$ cat config.mk
export PLATFORM = ihp-sg13g2
export DESIGN_NAME = div_ctrl
export DESIGN_NICKNAME = d
export VERILOG_FILES = /design/src/rtl/div_ctrl_pkg.sv /design/src/rtl/div_core.sv /design/src/rtl/div_ctrl.sv
export SDC_FILE = /design/constraint.sdc
export NUM_CORES = 1
export LEC_CHECK = 0
export ABC_AREA = 1
export BUFFER_PORTS_ARGS = -buffer_cell sg13g2_buf_2
export CORE_ASPECT_RATIO = 1.1
export CORE_UTILIZATION = 60
export DETAILED_ROUTE_END_ITERATION = 6
export PLACE_DENSITY = 0.9
export SLEW_MARGIN = 30
export SYNTH_ARGS = -nofsm -noshare
export SYNTH_HDL_FRONTEND = slang
export SYNTH_SLANG_ARGS = --single-unit
$ cat constraint.sdc
create_clock -name clk -period 7.5 [get_ports clk]
set_input_delay 2.25 -clock clk [delete_from_list [all_inputs] [get_ports clk]]
set_output_delay 2.25 -clock clk [all_outputs]
set_load 0.005 [all_outputs]
$ cat src/rtl/div_ctrl_pkg.sv
// Shared types and default constants for the div_ctrl clock divider.
package div_ctrl_pkg;

    localparam int DEF_WIDTH   = 28;
    localparam int DEF_CNT_W   = 16;
    localparam int DEF_DIVISOR = 1000000;
    localparam int DEF_MIN_DIV = 2;

    typedef enum logic [1:0] {
        ST_IDLE     = 2'd0,
        ST_RUN      = 2'd1,
        ST_STOPPING = 2'd2
    } state_e;

endpackage

$ cat src/rtl/div_core.sv
// div_core: period counter plus registered q/tick generation.
// While run is low the counter is parked at 0 and q/tick are held low.
module div_core
    import div_ctrl_pkg::*;
#(
    parameter int WIDTH = DEF_WIDTH
)
(
    input  logic             clk,
    input  logic             reset,
    input  logic             run,
    input  logic [WIDTH-1:0] div_act,
    output logic             q,
    output logic             tick,
    output logic             wrap
);

    logic [WIDTH-1:0] cnt_q, cnt_d;
    logic             q_q, q_d;
    logic             tick_q, tick_d;
    logic [WIDTH-1:0] half;
    logic [WIDTH-1:0] last;

    assign half = div_act >> 1;
    assign last = div_act - WIDTH'(1);

    // >= rather than == so an out-of-range count can never run away.
    assign wrap = run && (cnt_q >= last);

    // Next counter value and the registered q/tick derived from the current count.
    always_comb begin
        cnt_d  = '0;
        q_d    = 1'b0;
        tick_d = 1'b0;
        if (run) begin
            cnt_d  = wrap ? '0 : cnt_q + WIDTH'(1);
            q_d    = (cnt_q < half);
            tick_d = wrap;
        end
    end

    // Datapath registers, cleared asynchronously.
    always_ff @(posedge clk or posedge reset) begin
        if (reset) begin
            cnt_q  <= '0;
            q_q    <= 1'b0;
            tick_q <= 1'b0;
        end else begin
            cnt_q  <= cnt_d;
            q_q    <= q_d;
            tick_q <= tick_d;
        end
    end

    assign q    = q_q;
    assign tick = tick_q;

endmodule

$ cat src/rtl/div_ctrl.sv
// div_ctrl: programmable clock divider with run/stop sequencing, a
// valid/ready config port and a one-deep shadow for glitch-free retuning.
// Optional build macro: DIV_CTRL_BURST_EN adds a period counter so a
// nonzero cfg_count ends the run after that many periods.
//
// state       | meaning
// ------------+-----------------------------------------------------------
// ST_IDLE     | outputs parked, config applied directly, shadow discarded
// ST_RUN      | dividing; config goes to shadow, loaded at the next wrap
// ST_STOPPING | stop seen, finishing the current period, config blocked
module div_ctrl
    import div_ctrl_pkg::*;
#(
    parameter int WIDTH   = DEF_WIDTH,
    parameter int CNT_W   = DEF_CNT_W,
    parameter int DIVISOR = DEF_DIVISOR,
    parameter int MIN_DIV = DEF_MIN_DIV
)
(
    input  logic             clk,
    input  logic             reset,
    input  logic             start,
    input  logic             stop,
    input  logic             cfg_valid,
    output logic             cfg_ready,
    input  logic [WIDTH-1:0] cfg_div,
    input  logic [CNT_W-1:0] cfg_count,
    output logic             q,
    output logic             tick,
    output logic             busy,
    output logic             done
);

    state_e           state_q, state_d;
    logic [WIDTH-1:0] div_act_q, div_act_d;
    logic [WIDTH-1:0] shd_div_q, shd_div_d;
    logic             shd_full_q, shd_full_d;
    logic             done_q, done_d;

    logic             run;
    logic             wrap;
    logic             cfg_xfer;
    logic [WIDTH-1:0] cfg_div_clamped;
    logic             burst_last;

`ifdef DIV_CTRL_BURST_EN
    logic [CNT_W-1:0] count_q, count_d;
    logic [CNT_W-1:0] shd_cnt_q, shd_cnt_d;
    logic [CNT_W-1:0] per_q, per_d;

    // per_q counts completed periods of the current run (or since the last
    // shadow load); the wrap that completes period count_q ends the run.
    assign burst_last = (count_q != '0) && (per_q == count_q - CNT_W'(1));
`else
    logic unused_cfg_count;

    assign unused_cfg_count = ^cfg_count;
    assign burst_last       = 1'b0;
`endif

    assign run             = (state_q != ST_IDLE);
    assign busy            = run;
    assign done            = done_q;
    assign cfg_ready       = (state_q == ST_IDLE) || ((state_q == ST_RUN) && !shd_full_q);
    assign cfg_xfer        = cfg_valid && cfg_ready;
    assign cfg_div_clamped = (cfg_div < WIDTH'(MIN_DIV)) ? WIDTH'(MIN_DIV) : cfg_div;

    div_core #(
        .WIDTH (WIDTH)
    ) u_core (
        .clk     (clk),
        .reset   (reset),
        .run     (run),
        .div_act (div_act_q),
        .q       (q),
        .tick    (tick),
        .wrap    (wrap)
    );

    // Next-state, config handshake and shadow management.
    always_comb begin
        state_d    = state_q;
        div_act_d  = div_act_q;
        shd_div_d  = shd_div_q;
        shd_full_d = shd_full_q;
        done_d     = 1'b0;
`ifdef DIV_CTRL_BURST_EN
        count_d    = count_q;
        shd_cnt_d  = shd_cnt_q;
        per_d      = per_q;
`endif

        case (state_q)
            ST_IDLE: begin
                shd_full_d = 1'b0;
                if (cfg_xfer) begin
                    div_act_d = cfg_div_clamped;
`ifdef DIV_CTRL_BURST_EN
                    count_d   = cfg_count;
`endif
                end
                // start wins over a simultaneous stop
                if (start) begin
                    state_d = ST_RUN;
`ifdef DIV_CTRL_BURST_EN
                    per_d   = '0;
`endif
                end
            end

            ST_RUN: begin
                if (cfg_xfer) begin
                    shd_div_d  = cfg_div_clamped;
                    shd_full_d = 1'b1;
`ifdef DIV_CTRL_BURST_EN
                    shd_cnt_d  = cfg_count;
`endif
                end
                if (wrap) begin
                    if (stop || burst_last) begin
                        state_d    = ST_IDLE;
                        done_d     = 1'b1;
                        shd_full_d = 1'b0;
                    end else if (shd_full_q) begin
                        // cfg_ready is low here, so no transfer can collide
                        div_act_d  = shd_div_q;
                        shd_full_d = 1'b0;
`ifdef DIV_CTRL_BURST_EN
                        count_d    = shd_cnt_q;
                        per_d      = '0;
`endif
                    end else begin
`ifdef DIV_CTRL_BURST_EN
                        per_d      = per_q + CNT_W'(1);
`endif
                    end
                end else if (stop) begin
                    state_d = ST_STOPPING;
                end
            end

            ST_STOPPING: begin
                if (wrap) begin
                    state_d    = ST_IDLE;
                    done_d     = 1'b1;
                    shd_full_d = 1'b0;
                end
            end

            default: begin
                state_d    = ST_IDLE;
                shd_full_d = 1'b0;
            end
        endcase
    end

    // Control registers; reset aborts a run silently and restores DIVISOR.
    always_ff @(posedge clk or posedge reset) begin
        if (reset) begin
            state_q    <= ST_IDLE;
            div_act_q  <= WIDTH'(DIVISOR);
            shd_div_q  <= '0;
            shd_full_q <= 1'b0;
            done_q     <= 1'b0;
        end else begin
            state_q    <= state_d;
            div_act_q  <= div_act_d;
            shd_div_q  <= shd_div_d;
            shd_full_q <= shd_full_d;
            done_q     <= done_d;
        end
    end

`ifdef DIV_CTRL_BURST_EN
    // Burst length, its shadow and the period counter.
    always_ff @(posedge clk or posedge reset) begin
        if (reset) begin
            count_q   <= '0;
            shd_cnt_q <= '0;
            per_q     <= '0;
        end else begin
            count_q   <= count_d;
            shd_cnt_q <= shd_cnt_d;
            per_q     <= per_d;
        end
    end
`endif

endmodule

=== After elaboration in Yosys (flattened, before gate mapping) ===
Index checks and enable logic that the tools add are counted.

* Add/sub/neg operators: 2
* Order comparisons: 3
* Eq/ne operators: 9
* Mux-type cells: 26
* Reduce and logical (&&, ||, !) cells: 11

{| class="wikitable"
|+ Operators by type and width
! operator !! count
|-
| $mux 28 || 7
|-
| $pmux 28 s2 || 1
|-
| $add 28x1->28 const B || 1
|-
| $ge 28x28->1 || 1
|-
| $lt 28x2->1 const B || 1
|-
| $lt 28x27->1 || 1
|-
| $sub 28x1->28 const B || 1
|-
| $mux 1 || 10
|-
| $mux 2 || 5
|-
| $ne 2x2->1 const B || 5
|-
| $pmux 2 s3 || 1
|-
| $reduce_and 5->1 || 1
|-
| $ne 2x1->1 const B || 2
|-
| $pmux 1 s2 || 2
|-
| $reduce_bool 2->1 || 2
|-
| $logic_and 1x1->1 || 3
|-
| $reduce_and 3->1 || 1
|-
| $eq 2x1->1 const B || 1
|-
| $eq 2x2->1 const B || 1
|-
| $logic_not 2->1 || 1
|-
| $reduce_and 2->1 || 1
|-
| $logic_not 1->1 || 1
|-
| $logic_or 1x1->1 || 1
|}

* Register bits after elaboration: 90
* Input port bits: 49
* Output and inout bits: 5

=== Longest topological paths before layout ===
Gate-level depths: netlist of the first run.

* Depth in word-level cells: 9
* Mapped depth: 29
* Mapped depth without buffers: 27

=== By module ===
A second synthesis of the first run with hierarchy kept.

* Cells, all modules: 761
* Area total of the unflattened synthesis: 9980.4 µm²

{| class="wikitable"
|+ Modules (own cells, without submodules)
! module !! times used !! cells an instance !! area each (µm²)
|-
| div_ctrl || 1 || 335 || 5102.1
|-
| div_core || 1 || 426 || 4878.4
|}

=== Least setup slack after synthesis of the first run ===
OpenSTA, ideal clock, no wires.

* Kind: input port to flip-flop
* Start: input port stop
* End: register div_act_q[10]
* Arrival: 3018 ps
* Setup slack: 4364 ps
* Stages: 7
* Cells stage by stage: inv_1 > nand2_1 > a21oi_1 > dlygate4sd2_1 > buf_4 > nand3_1 > nand2_2

* Cells in the longest elaborated chain, start to end: 2

{| class="wikitable"
|+ Ends and longest elaborated chain
! what !! RTL line !! text
|-
| start: declaration || div_ctrl.sv:23 || <nowiki>input logic stop,</nowiki>
|-
| $ne 2x2->1 (no line) || n/a ||
|-
| $reduce_and 5->1 (no line) || n/a ||
|-
| end signal: assignment || div_ctrl.sv:161 || <nowiki>div_act_q <= WIDTH'(DIVISOR);</nowiki>
|-
| end signal: assignment || div_ctrl.sv:167 || <nowiki>div_act_q <= div_act_d;</nowiki>
|-
| end: declaration || div_ctrl.sv:35 || <nowiki>logic [WIDTH-1:0] div_act_q, div_act_d;</nowiki>
|}

Every way passes these cells.
A chain may end at the register's enable or synchronous reset.

=== Final worst setup path of the first run ===
* Start: register div_act_q[2]
* End: register div_act_q[4]

* Cells in the longest elaborated chain, start to end: 5

{| class="wikitable"
|+ Ends and longest elaborated chain
! what !! RTL line !! text
|-
| $sub 28x1->28 || div_core.sv:25 || <nowiki>assign last = div_act - WIDTH'(1);</nowiki>
|-
| $ge 28x28->1 || div_core.sv:28 || <nowiki>assign wrap = run && (cnt_q >= last);</nowiki>
|-
| $logic_and 1x1->1 || div_core.sv:28 ||
|-
| $ne 2x1->1 (no line) || n/a ||
|-
| $reduce_and 5->1 (no line) || n/a ||
|}

Every way passes these cells.

==> flow_metrics.env, run 1 <==
export IMPL_cellPowerDensity_mw_per_mm2=161
export IMPL_die_h_um=175
export IMPL_num_vias=5206
export IMPL_ctsResizeCount=0
export IMPL_worst_slew_pin_slew_ns=0.434
export IMPL_setup_viol=0
export IMPL_io_pins=54
export IMPL_cts_buffers=17
export IMPL_fin_skew_ns=0.00442
export IMPL_syn_to_final_growth_pct=4.91
export IMPL_rsz0062_at_grt="false"
export IMPL_syn_area_per_cell_um2=13.3
export IMPL_ys_flop_type="dfrbpq_1"
export IMPL_ys_types=30
export IMPL_syn_inst=799
export IMPL_drv_cap=0
export IMPL_mappedNetlistNets=848
export IMPL_die_x_um=162
export IMPL_numPortBuffers=37
export IMPL_hold_buffers=0
export IMPL_grt_pass1_vias=4908
export IMPL_yosys_top_cells_count="nand2_1 (160), inv_1 (105), dfrbpq_1 (90), nor2_1 (75), nand3_1 (62)"
export IMPL_slew_headroom=0.827
export IMPL_antenna_found_initial=0
export IMPL_dp_hpwl_um=13700
export IMPL_synth_area_leaders="dfrbpq_1 (41%), nand2_1 (11%), nand2_2 (6.1%), inv_1 (5.4%), nand3_1 (5.3%)"
export IMPL_worstPathMaxFanout=8
export IMPL_synth_top_area_frac=0.415
export IMPL_place_congestion=0.535
export IMPL_leakagePower_nw=431
export IMPL_rows=36
export IMPL_drtAntennaViolNets=0
export IMPL_clk_latency_ns=0.33
export IMPL_postCtsSetupBuffers=0
export IMPL_grt_pass1_wl_um=29300
export IMPL_wl_um=17500
export IMPL_arrival_ns=4.13
export IMPL_worstPathRequired_ns=7.72
export IMPL_startpoint="div_act_q[2]"
export IMPL_end_kind="flip-flop"
export IMPL_ys_seq_elements=90
export IMPL_cts_tree="built"
export IMPL_timing_fmax_mhz=256
export IMPL_start_util=0.619
export IMPL_final_period_utilization=0.521
export IMPL_die_area_mm2=0.0283
export IMPL_syn_area_mm2=0.0106
export IMPL_grtUsageTotal=0.0869
export IMPL_status="finished with violations"
export IMPL_tapCellCount=0
export IMPL_core_mm2=0.0172
export IMPL_n_antenna_cell=0
export IMPL_startpoint_type="flip-flop"
export IMPL_holdWs_ns=0.290
export IMPL_failed_checks="max-fanout violations"
export IMPL_worstSetupPathType="flip-flop to flip-flop"
export IMPL_tns_ns=0
export IMPL_vias_per_cell=5.96
export IMPL_clock_tree_root_cell="buf_4"
export IMPL_slew_viol_final=0
export IMPL_worstHoldStart="shd_div_q[7]"
export IMPL_dr_pass1_iters=4
export IMPL_timing_rr_start="div_act_q[2]"
export IMPL_drtIter0Drc=381
export IMPL_ys_warn_count=1
export IMPL_drv_fanout=1
export IMPL_yosysTopAreaCell="dfrbpq_1"
export IMPL_multi_input_area_mm2=0.00508
export IMPL_wire_per_inst_um=20.0
export IMPL_drcViolationCount=0
export IMPL_clk_pin_slew_ns=0.04
export IMPL_grt_max_degree=17
export IMPL_cts_sinks=90
export IMPL_hold_viol=0
export IMPL_final_min_clock_period_ns=3.91
export IMPL_seq_area_frac_synth=0.415
export IMPL_cts_buffer_depth=2
export IMPL_hold_path_class="flip-flop to flip-flop"
export IMPL_seqCellArea_mm2=0.00441
export IMPL_drive_gt1_frac=0.157
export IMPL_fillers=902
export IMPL_htree_levels=4
export IMPL_synth_most_common_cell="nand2_1"
export IMPL_vdd_drop_max_uv=3310
export IMPL_fin_nets=918
export IMPL_grt_ovfl_total=0
==> final cells by class <==
type / instances / share of cell area
Multi-Input combinational cell: 571 / 0.455
Inverter: 108 / 0.0532
Clock buffer: 17 / 0.0351
Sequential cell: 90 / 0.395
Timing Repair Buffer: 81 / 0.0587
Clock inverter: 6 / 0.00293
==> where the power goes <==
group	internal, mW	switching (mW)
Sequential	0.866	0.0901
Combinational	0.206	0.346
Clock	0.163	0.122
==> cells in the final DEF (no fill, tap or decap), drive strengths merged, types with 3 or more instances in the layout <==
master | synthesis | layout
a21oi | 32 | 32
a22oi | 13 | 13
nand2 | 220 | 220
a221oi | 3 | 3
nor4 | 6 | 6
dfrbpq | 90 | 90
nand4 | 9 | 9
nor3 | 38 | 38
inv | 108 | 114
nor2 | 90 | 90
buf | 27 | 98
nand2b | 10 | 10
xnor2 | 14 | 14
o21ai | 60 | 60
nor2b | 10 | 10
nand3 | 62 | 62
==> worst max-delay path, cell delays in order (launching register included) <==
cell and delay, ns:
dfrbpq_1 0.21, inv_1 0.11, nand4_1 0.31, nor3_2 0.16, nand3_1 0.27, nor3_2 0.20
nand3_1 0.17, nor2_2 0.13, nand2_2 0.09, nor2_2 0.14, nand3_1 0.19, xnor2_1 0.16
nor2_1 0.09, a21oi_1 0.08, a21oi_2 0.16, nand3_1 0.35, nand2_2 0.15, buf_1 0.21
buf_1 0.20, buf_1 0.25, nand2_2 0.10, nand2_2 0.04
==> registers in the layout, indices dropped and copies added (netlist names) <==
signal / flops
u_core.q: 1
shd_div_q: 28
u_core.cnt_q: 28
shd_full_q: 1
div_act_q: 28
state_q: 2
u_core.tick: 1
done: 1
==> metal layers <==
layer	wire (µm)	track usage	vias up
Metal3	6970	0.121	166
Metal2	9670	0.239	2271
Metal5	0	0	-
Metal4	845	0.000790	0
Metal1	-	-	2769
==> cell families (layout without fill, tap and decap cells) <==
| kind of cell | after synthesis | count (layout) | synth area share |
|---|---|---|---|
| AOI/OAI and AO/OA | 108 | 108 | 0.0963 |
| xor gates and xnor gates | 15 | 15 | 0.0205 |
| buffers and inverters | 138 | 212 | 0.108 |
| and+or+nand+nor | 448 | 448 | 0.360 |
| DFF | 90 | 90 | 0.415 |
==> stage by stage <==
step / utilization / total power [mW] / std cells / instance area, µm² / worst slack (ns)
final: 0.650 / 1.79 / 873 / 11200 / 3.59
after global routing: 0.650 / 1.90 / 873 / 11200 / 3.16
after CTS: 0.650 / 1.79 / 873 / 11200 / 3.61
after detailed placement: 0.625 / 1.50 / 850 / 10700 / 3.62
after global placement: 0.625 / 1.48 / 850 / 10700 / 3.63
after floorplan: - / 1.46 / 799 / 10600 / 3.49
==> final timing paths <==
kind,cells after the start,end,slack (ns)
setup / recovery,21,div_act_q[4],3.59
hold / removal,2,shd_div_q[7],0.29
setup reg to reg,21,div_act_q[4],3.59
hold reg to reg,2,shd_div_q[7],0.29
max in group asynchronous,7,shd_div_q[24],4.00
min in group asynchronous,2,u_core.cnt_q[16],2.29
Note: power is estimated with default switching activity, not from simulation.
==> inputs of run 2 (changes only) <==
Settings changed: ABC_AREA 1 to 0, CORE_UTILIZATION 60 to 55, PLACE_DENSITY 0.9 to 0.87.
Clock period 7.5 ns to 3.5 ns, I/O delays scaled along.
==> run 2 against run 1 <==
Area after synthesis increased by 4.9%; cell area increased by 6.9%; sequential power increased by 120%; largest cell class unchanged; the run still ends with max-fanout violations unresolved; highest routed layer is now Metal5; clock skew increased by 0.0020 ns; routed wire length increased by 20%.
==> flow_metrics.env, run 2 <==
export IMPL_arrival_ns=3.28
export IMPL_final_period_utilization=0.887
export IMPL_vdd_drop_max_uv=5620
export IMPL_min_to="shd_div_q[0]"
export IMPL_syn_area_per_cell_um2=15.6
export IMPL_die_x_um=171
export IMPL_final_cell_mix="dfrbpq_1 (90), mux2_1 (78), nor2_1 (67)"
export IMPL_internal_power_mw=3.23
export IMPL_worstSetupPathType="flip-flop to flip-flop"
export IMPL_clk_latency_ns=0.30
export IMPL_dr_wl_metal3_um=7970
export IMPL_synth_simple_area_share=0.206
export IMPL_synth_area_mux_share=0.127
export IMPL_syn_area_mm2=0.0112
export IMPL_reg_top3="div_act_q x28, shd_div_q x28, u_core.cnt_q x28"
export IMPL_slew_viol_final=0
export IMPL_postCtsSetupBuffers=0
export IMPL_cts_sinks=90
export IMPL_seq_area_frac_synth=0.395
export IMPL_grtUsageTotal=0.0930
export IMPL_ff2ff_path_depth=12
export IMPL_drv_cap=0
export IMPL_clk_pin_slew_ns=0.03
export IMPL_status="finished with violations"
export IMPL_wl_metal2_um=10900
export IMPL_place_congestion=0.523
export IMPL_worst_slew_pin_slew_ns=0.425
export IMPL_yosysTopAreaCell="dfrbpq_1"
export IMPL_clockPowerShare=0.227
export IMPL_ys_types=35
export IMPL_wl_um=21100
export IMPL_synth_compound_gate_area_share=0.127
export IMPL_dp_slack_ns=0.564
export IMPL_drive_gt1_frac=0.0830
export IMPL_timing_rr_start="div_act_q[6]"
export IMPL_syn_inst=714
export IMPL_power_switching_mw=1.23
export IMPL_grt_pass1_vias=5236
export IMPL_rsz0062_at_grt="false"
export IMPL_comb_power_share=0.295
export IMPL_dp_cells=736
export IMPL_end_kind="flip-flop"
export IMPL_wire_per_inst_um=27.7
export IMPL_cts_buffers=17
export IMPL_rows=39
export IMPL_hold_path_class="flip-flop to flip-flop"
export IMPL_startpoint_type="flip-flop"
export IMPL_clock_tree_root_cell="buf_8"
export IMPL_fin_skew_ns=0.00645
export IMPL_p_seq_frac=0.478
export IMPL_ys_flop_type="dfrbpq_1"
export IMPL_numPortBuffers=37
export IMPL_drtAntennaViolNets=0
export IMPL_holdWs_ns=0.300
export IMPL_timing_fmax_mhz=322
export IMPL_cellPowerDensity_mw_per_mm2=374
export IMPL_leakagePower_nw=592
export IMPL_ctsResizeCount=0
export IMPL_holdPathStages=2
export IMPL_core_mm2=0.0200
export IMPL_synth_xor_area_share=0.0585
export IMPL_hold_viol=0
export IMPL_final_common_cell="dfrbpq_1"
export IMPL_fin_nets=804
export IMPL_final_min_clock_period_ns=3.10
export IMPL_stdcell_count=759
export IMPL_synth_comb_area_leader="simple AND/OR/NAND/NOR gates"
export IMPL_num_vias=5476
export IMPL_io_pins=54
export IMPL_tns_ns=0
export IMPL_syn_to_final_growth_pct=6.86
export IMPL_drv_fanout=1
export IMPL_grt_ovfl_total=0
export IMPL_mappedNetlistNets=763
export IMPL_drcViolationCount=0
export IMPL_start_util=0.559
export IMPL_ys_seq_elements=90
export IMPL_dr_pass1_iters=5
export IMPL_setup_viol=0
export IMPL_worstHoldStart="shd_div_q[0]"
export IMPL_final_core_util=0.598
export IMPL_worst_slack_ns=0.396
export IMPL_n_antenna_cell=0
export IMPL_switching_share=0.276
export IMPL_synth_top_area_frac=0.395
export IMPL_die_area_mm2=0.0315
export IMPL_grt_pass1_wl_um=33600
export IMPL_failed_checks="max-fanout violations"
export IMPL_dp_hpwl_um=15200
export IMPL_reg2reg_to="div_act_q[14]"
export IMPL_worstPathRequired_ns=3.68
export IMPL_die_h_um=184
export IMPL_yosys_top_cells_count="dfrbpq_1 (90), mux2_1 (78), nor2_1 (67), o21ai_1 (62), a21oi_1 (40)"
export IMPL_cts_buffer_depth=2
export IMPL_drtIter0Drc=534
export IMPL_grt_max_degree=17
export IMPL_dr_wl_metal4_um=2080
export IMPL_slew_headroom=0.831
export IMPL_cts_tree="built"
export IMPL_vias_per_cell=7.21
export IMPL_worstPathMaxFanout=8
export IMPL_tapCellCount=0
export IMPL_reg2reg_slack_ns=0.40
export IMPL_synth_area_leaders="dfrbpq_1 (40%), mux2_1 (13%), o21ai_1 (5.0%), nor2_1 (4.4%), xnor2_1 (4.3%)"
export IMPL_hold_buffers=0
export IMPL_synth_most_common_cell="dfrbpq_1"
export IMPL_antenna_found_initial=0
export IMPL_htree_levels=4
export IMPL_ys_warn_count=1
-- run 2: cell types whose count changed after synthesis, moves of 19 or more --
cell     previous run  this run
xnor2_1            14        33
nand2_2            60         0
buf_1               9        34
inv_1             105        37
nand2_1           160        36
buf_2               0        24
mux2_1              0        78
nand3_1            62        15
-- run 2: logic make-up after synthesis --
group                  Yosys count
buffers and inverters          109
flip-flops                      90
AO/OA/AOI/OAI                  140
AND/OR/NAND/NOR                252
XOR/XNOR                        45
multiplexers                    78
-- run 2: critical path, stage by stage, from the launching register on --
cell and delay (ns):
dfrbpq_1 0.29, nor2b_1 0.24, and3_1 0.24, nand4_1 0.39, a221oi_1 0.22, nor2_1 0.09
nor4_2 0.13, nand3b_1 0.16, nor4_2 0.21, a21oi_2 0.14, o21ai_1 0.38, buf_1 0.26
mux2_1 0.21
-- run 2: power groups by stage --
stage	registers, mW	clock network, mW	logic (mW)
floorplan	1.99	0	1.23
global placement	2.11	0	1.19
detailed placement	2.13	0	1.26
CTS	2.13	1.02	1.30
global route	2.17	1.06	1.43
finish	2.13	1.01	1.32
-- run 2: worst max path at each step --
stage / startpoint / end / slack, ns / cells after the start
floorplan: reset / div_act_q[0] / 0.69 / 1
global placement: div_act_q[9] / div_act_q[17] / 0.66 / 12
detailed placement: div_act_q[9] / div_act_q[14] / 0.56 / 12
CTS: div_act_q[6] / div_act_q[14] / 0.48 / 12
global route: div_act_q[9] / div_act_q[17] / 0.19 / 12
finish: div_act_q[6] / div_act_q[14] / 0.40 / 12
-- run 2: final cells by class --
type                       instances  area [µm²]
fill                             939        8030
multi-input combinational        515        5780
sequential                        90        4410
clock buffer                      17         749
timing repair buffer              93         744
inverter                          38         209
clock inverter                     6        32.7
-- run 2: layer usage --
metal | track usage | part of all wire | vias up
Metal1 | - | - | 2618
Metal3 | 0.125 | 0.38 | 374
Metal4 | 0.0118 | 0.099 | 13
Metal5 | 0 | 0.0029 | -
Metal2 | 0.250 | 0.52 | 2471
-- run 2: stage by stage --
stage          instance area [µm²]  power, mW
6_report                     11900       4.46
5_1_grt                      11900       4.66
4_1_cts                      11900       4.45
3_5_place_dp                 11100       3.39
3_3_place_gp                 11100       3.30
2_1_floorplan                11200       3.22
==> inputs of run 3 (changes only) <==
Settings changed: RECOVER_POWER set to 100.
Clock period 3.5 ns to 2.7 ns, I/O delays scaled along.
==> run 3 against run 2 <==
The flow still finishes with violations (max-fanout violations); first-iteration DRC count rose by 0.94%; flip-flop and latch count unchanged; sequential share of layout area decreased by 0.65 points; highest routed layer unchanged; cell count rose by 2.8%; non-clock buffer count up 21; fmax rose by 20%.
==> flow_metrics.env, run 3 (same netlist as run 2, synthesis figures left out) <==
export IMPL_status="finished with violations"
export IMPL_failed_checks="max-fanout violations"
export IMPL_grt_max_degree=17
export IMPL_cts_sinks=90
export IMPL_drtAntennaViolNets=0
export IMPL_cts_buffer_depth=2
export IMPL_worstHoldStart="shd_div_q[0]"
export IMPL_dp_slack_ns=0.0805
export IMPL_drv_cap=0
export IMPL_io_pins=54
export IMPL_clk_latency_ns=0.30
export IMPL_place_congestion=0.523
export IMPL_fin_nets=825
export IMPL_clk_pin_slew_ns=0.03
export IMPL_timing_rr_start="div_act_q[0]"
export IMPL_final_cell_mix="dfrbpq_1 (86), mux2_1 (78), buf_1 (72)"
export IMPL_internal_power_mw=4.25
export IMPL_leakagePower_nw=582
export IMPL_switching_share=0.281
export IMPL_dp_cells=742
export IMPL_final_period_utilization=0.961
export IMPL_dr_pass1_iters=5
export IMPL_drv_fanout=1
export IMPL_n_antenna_cell=0
export IMPL_worstPathRequired_ns=2.87
export IMPL_wire_per_inst_um=28.0
export IMPL_vdd_drop_max_uv=12600
export IMPL_slew_headroom=0.872
export IMPL_rows=39
export IMPL_holdPathStages=2
export IMPL_cp_cell_sequence="nor4_2, buf_2, nand3_1, buf_4, or2_1, a221oi_1, a21oi_1, nor4_1, a21oi_1, o21ai_1, a21oi_2, o21ai_1, buf_8, buf_2, mux2_1"
export IMPL_start_util=0.559
export IMPL_grt_pass1_vias=5199
export IMPL_grt_pass1_wl_um=34400
export IMPL_clockPowerShare=0.223
export IMPL_worst_slack_ns=0.105
export IMPL_worst_slew_pin_slew_ns=0.320
export IMPL_cts_tree="built"
export IMPL_power_switching_mw=1.66
export IMPL_reg2reg_to="div_act_q[10]"
export IMPL_hold_buffers=0
export IMPL_timing_fmax_mhz=385
export IMPL_syn_to_final_growth_pct=8.96
export IMPL_tapCellCount=0
export IMPL_cellPowerDensity_mw_per_mm2=486
export IMPL_hold_viol=0
export IMPL_final_area_mm2=0.0122
export IMPL_final_common_cell="dfrbpq_1"
export IMPL_end_kind="flip-flop"
export IMPL_comb_power_share=0.309
export IMPL_ff2ff_path_depth=15
export IMPL_htree_levels=4
export IMPL_die_area_mm2=0.0315
export IMPL_min_to="shd_div_q[0]"
export IMPL_stdcell_count=780
export IMPL_drtIter0Drc=539
export IMPL_cpMaxStageDelayCell="nor4_2"
export IMPL_grt_ovfl_total=0
export IMPL_dpl_cell_area_mm2=0.0112
export IMPL_max_stage_delay_ns=0.24
export IMPL_clock_tree_root_cell="buf_8"
export IMPL_antenna_found_initial=0
export IMPL_worstPathMaxFanout=7
export IMPL_numPortBuffers=37
export IMPL_cp_top_family="compound AO/OA/AOI/OAI gates"
export IMPL_die_x_um=171
export IMPL_worstSetupPathType="flip-flop to flip-flop"
export IMPL_reg_top3="div_act_q x28, shd_div_q x28, u_core.cnt_q x28"
export IMPL_drcViolationCount=0
export IMPL_cts_buffers=17
export IMPL_startpoint_type="flip-flop"
export IMPL_arrival_ns=2.77
export IMPL_die_h_um=184
export IMPL_vias_per_cell=7.18
export IMPL_drive_gt1_frac=0.101
export IMPL_fin_skew_ns=0.00842
export IMPL_hold_path_class="flip-flop to flip-flop"
export IMPL_p_seq_frac=0.468
export IMPL_num_vias=5599
export IMPL_crit_buf_inv=4
export IMPL_core_mm2=0.0200
export IMPL_reg2reg_slack_ns=0.10
export IMPL_wl_um=21800
export IMPL_dp_hpwl_um=15200
export IMPL_setup_viol=0
export IMPL_fillers=922
export IMPL_final_min_clock_period_ns=2.60
export IMPL_slew_viol_final=0
export IMPL_grtUsageTotal=0.0949
## run 3: cell types whose count changed in the layout (fill, tap and decap cells not counted), sizes merged
cell and change:
buf +21
## run 3: final cells by class
| class | instances | area, µm² | area share |
|---|---|---|---|
| Timing Repair Buffer | 114 | 934 | 0.0769 |
| Multi-Input combinational cell | 515 | 5820 | 0.478 |
| Clock buffer | 17 | 749 | 0.0616 |
| Clock inverter | 6 | 32.7 | 0.00269 |
| Inverter | 38 | 209 | 0.0172 |
| Sequential cell | 90 | 4420 | 0.363 |
## run 3: through the flow
step                 util  hold slack, ns  setup TNS [ns]  total power [mW]
finish              0.609           0.301               0              5.90
global route        0.609           0.313          -0.759              6.17
CTS                 0.602           0.302               0              5.82
detailed placement  0.562           0.294               0              4.43
global placement    0.562           0.275               0              4.31
floorplan               -           0.263               0              4.17
## run 3: worst max path at each step
| stage | startpoint | to | slack (ns) | depth (start not counted) |
|---|---|---|---|---|
| 2_1_floorplan | reset | div_act_q[0] | 0.13 | 1 |
| 3_3_place_gp | div_act_q[9] | div_act_q[17] | 0.20 | 14 |
| 3_5_place_dp | div_act_q[1] | u_core.cnt_q[18] | 0.08 | 15 |
| 4_1_cts | div_act_q[1] | u_core.cnt_q[11] | 0.01 | 15 |
| 5_1_grt | div_act_q[0] | div_act_q[10] | -0.06 | 15 |
| 6_report | div_act_q[0] | div_act_q[10] | 0.10 | 15 |
## run 3: tightest hold or removal path, stage by stage (launching register included)
cell      delay, ns
dfrbpq_1       0.18
nand2_1        0.04
o21ai_1        0.05
## run 3: per-layer routing
layer | wire length (µm) | share of wire | global-route usage | vias to the layer above
Metal1 | - | - | - | 2662
Metal2 | 11400 | 0.52 | 0.259 | 2576
Metal3 | 8340 | 0.38 | 0.127 | 348
Metal4 | 2070 | 0.095 | 0.00948 | 13
Metal5 | 73 | 0.0033 | 0 | -
## run 3: power by group through the flow
stage / Clock [mW] / Combinational, mW / Sequential [mW]
finish: 1.32 / 1.83 / 2.76
detailed placement: 0 / 1.69 / 2.74
global placement: 0 / 1.60 / 2.71
global route: 1.39 / 1.98 / 2.80
CTS: 1.33 / 1.75 / 2.74
floorplan: 0 / 1.60 / 2.57
## run 3: timing repair
action / CTS / global route
resized for setup: 0 / 15
setup buffers: 0 / 15
endpoints found under the setup margin: 0 / 52
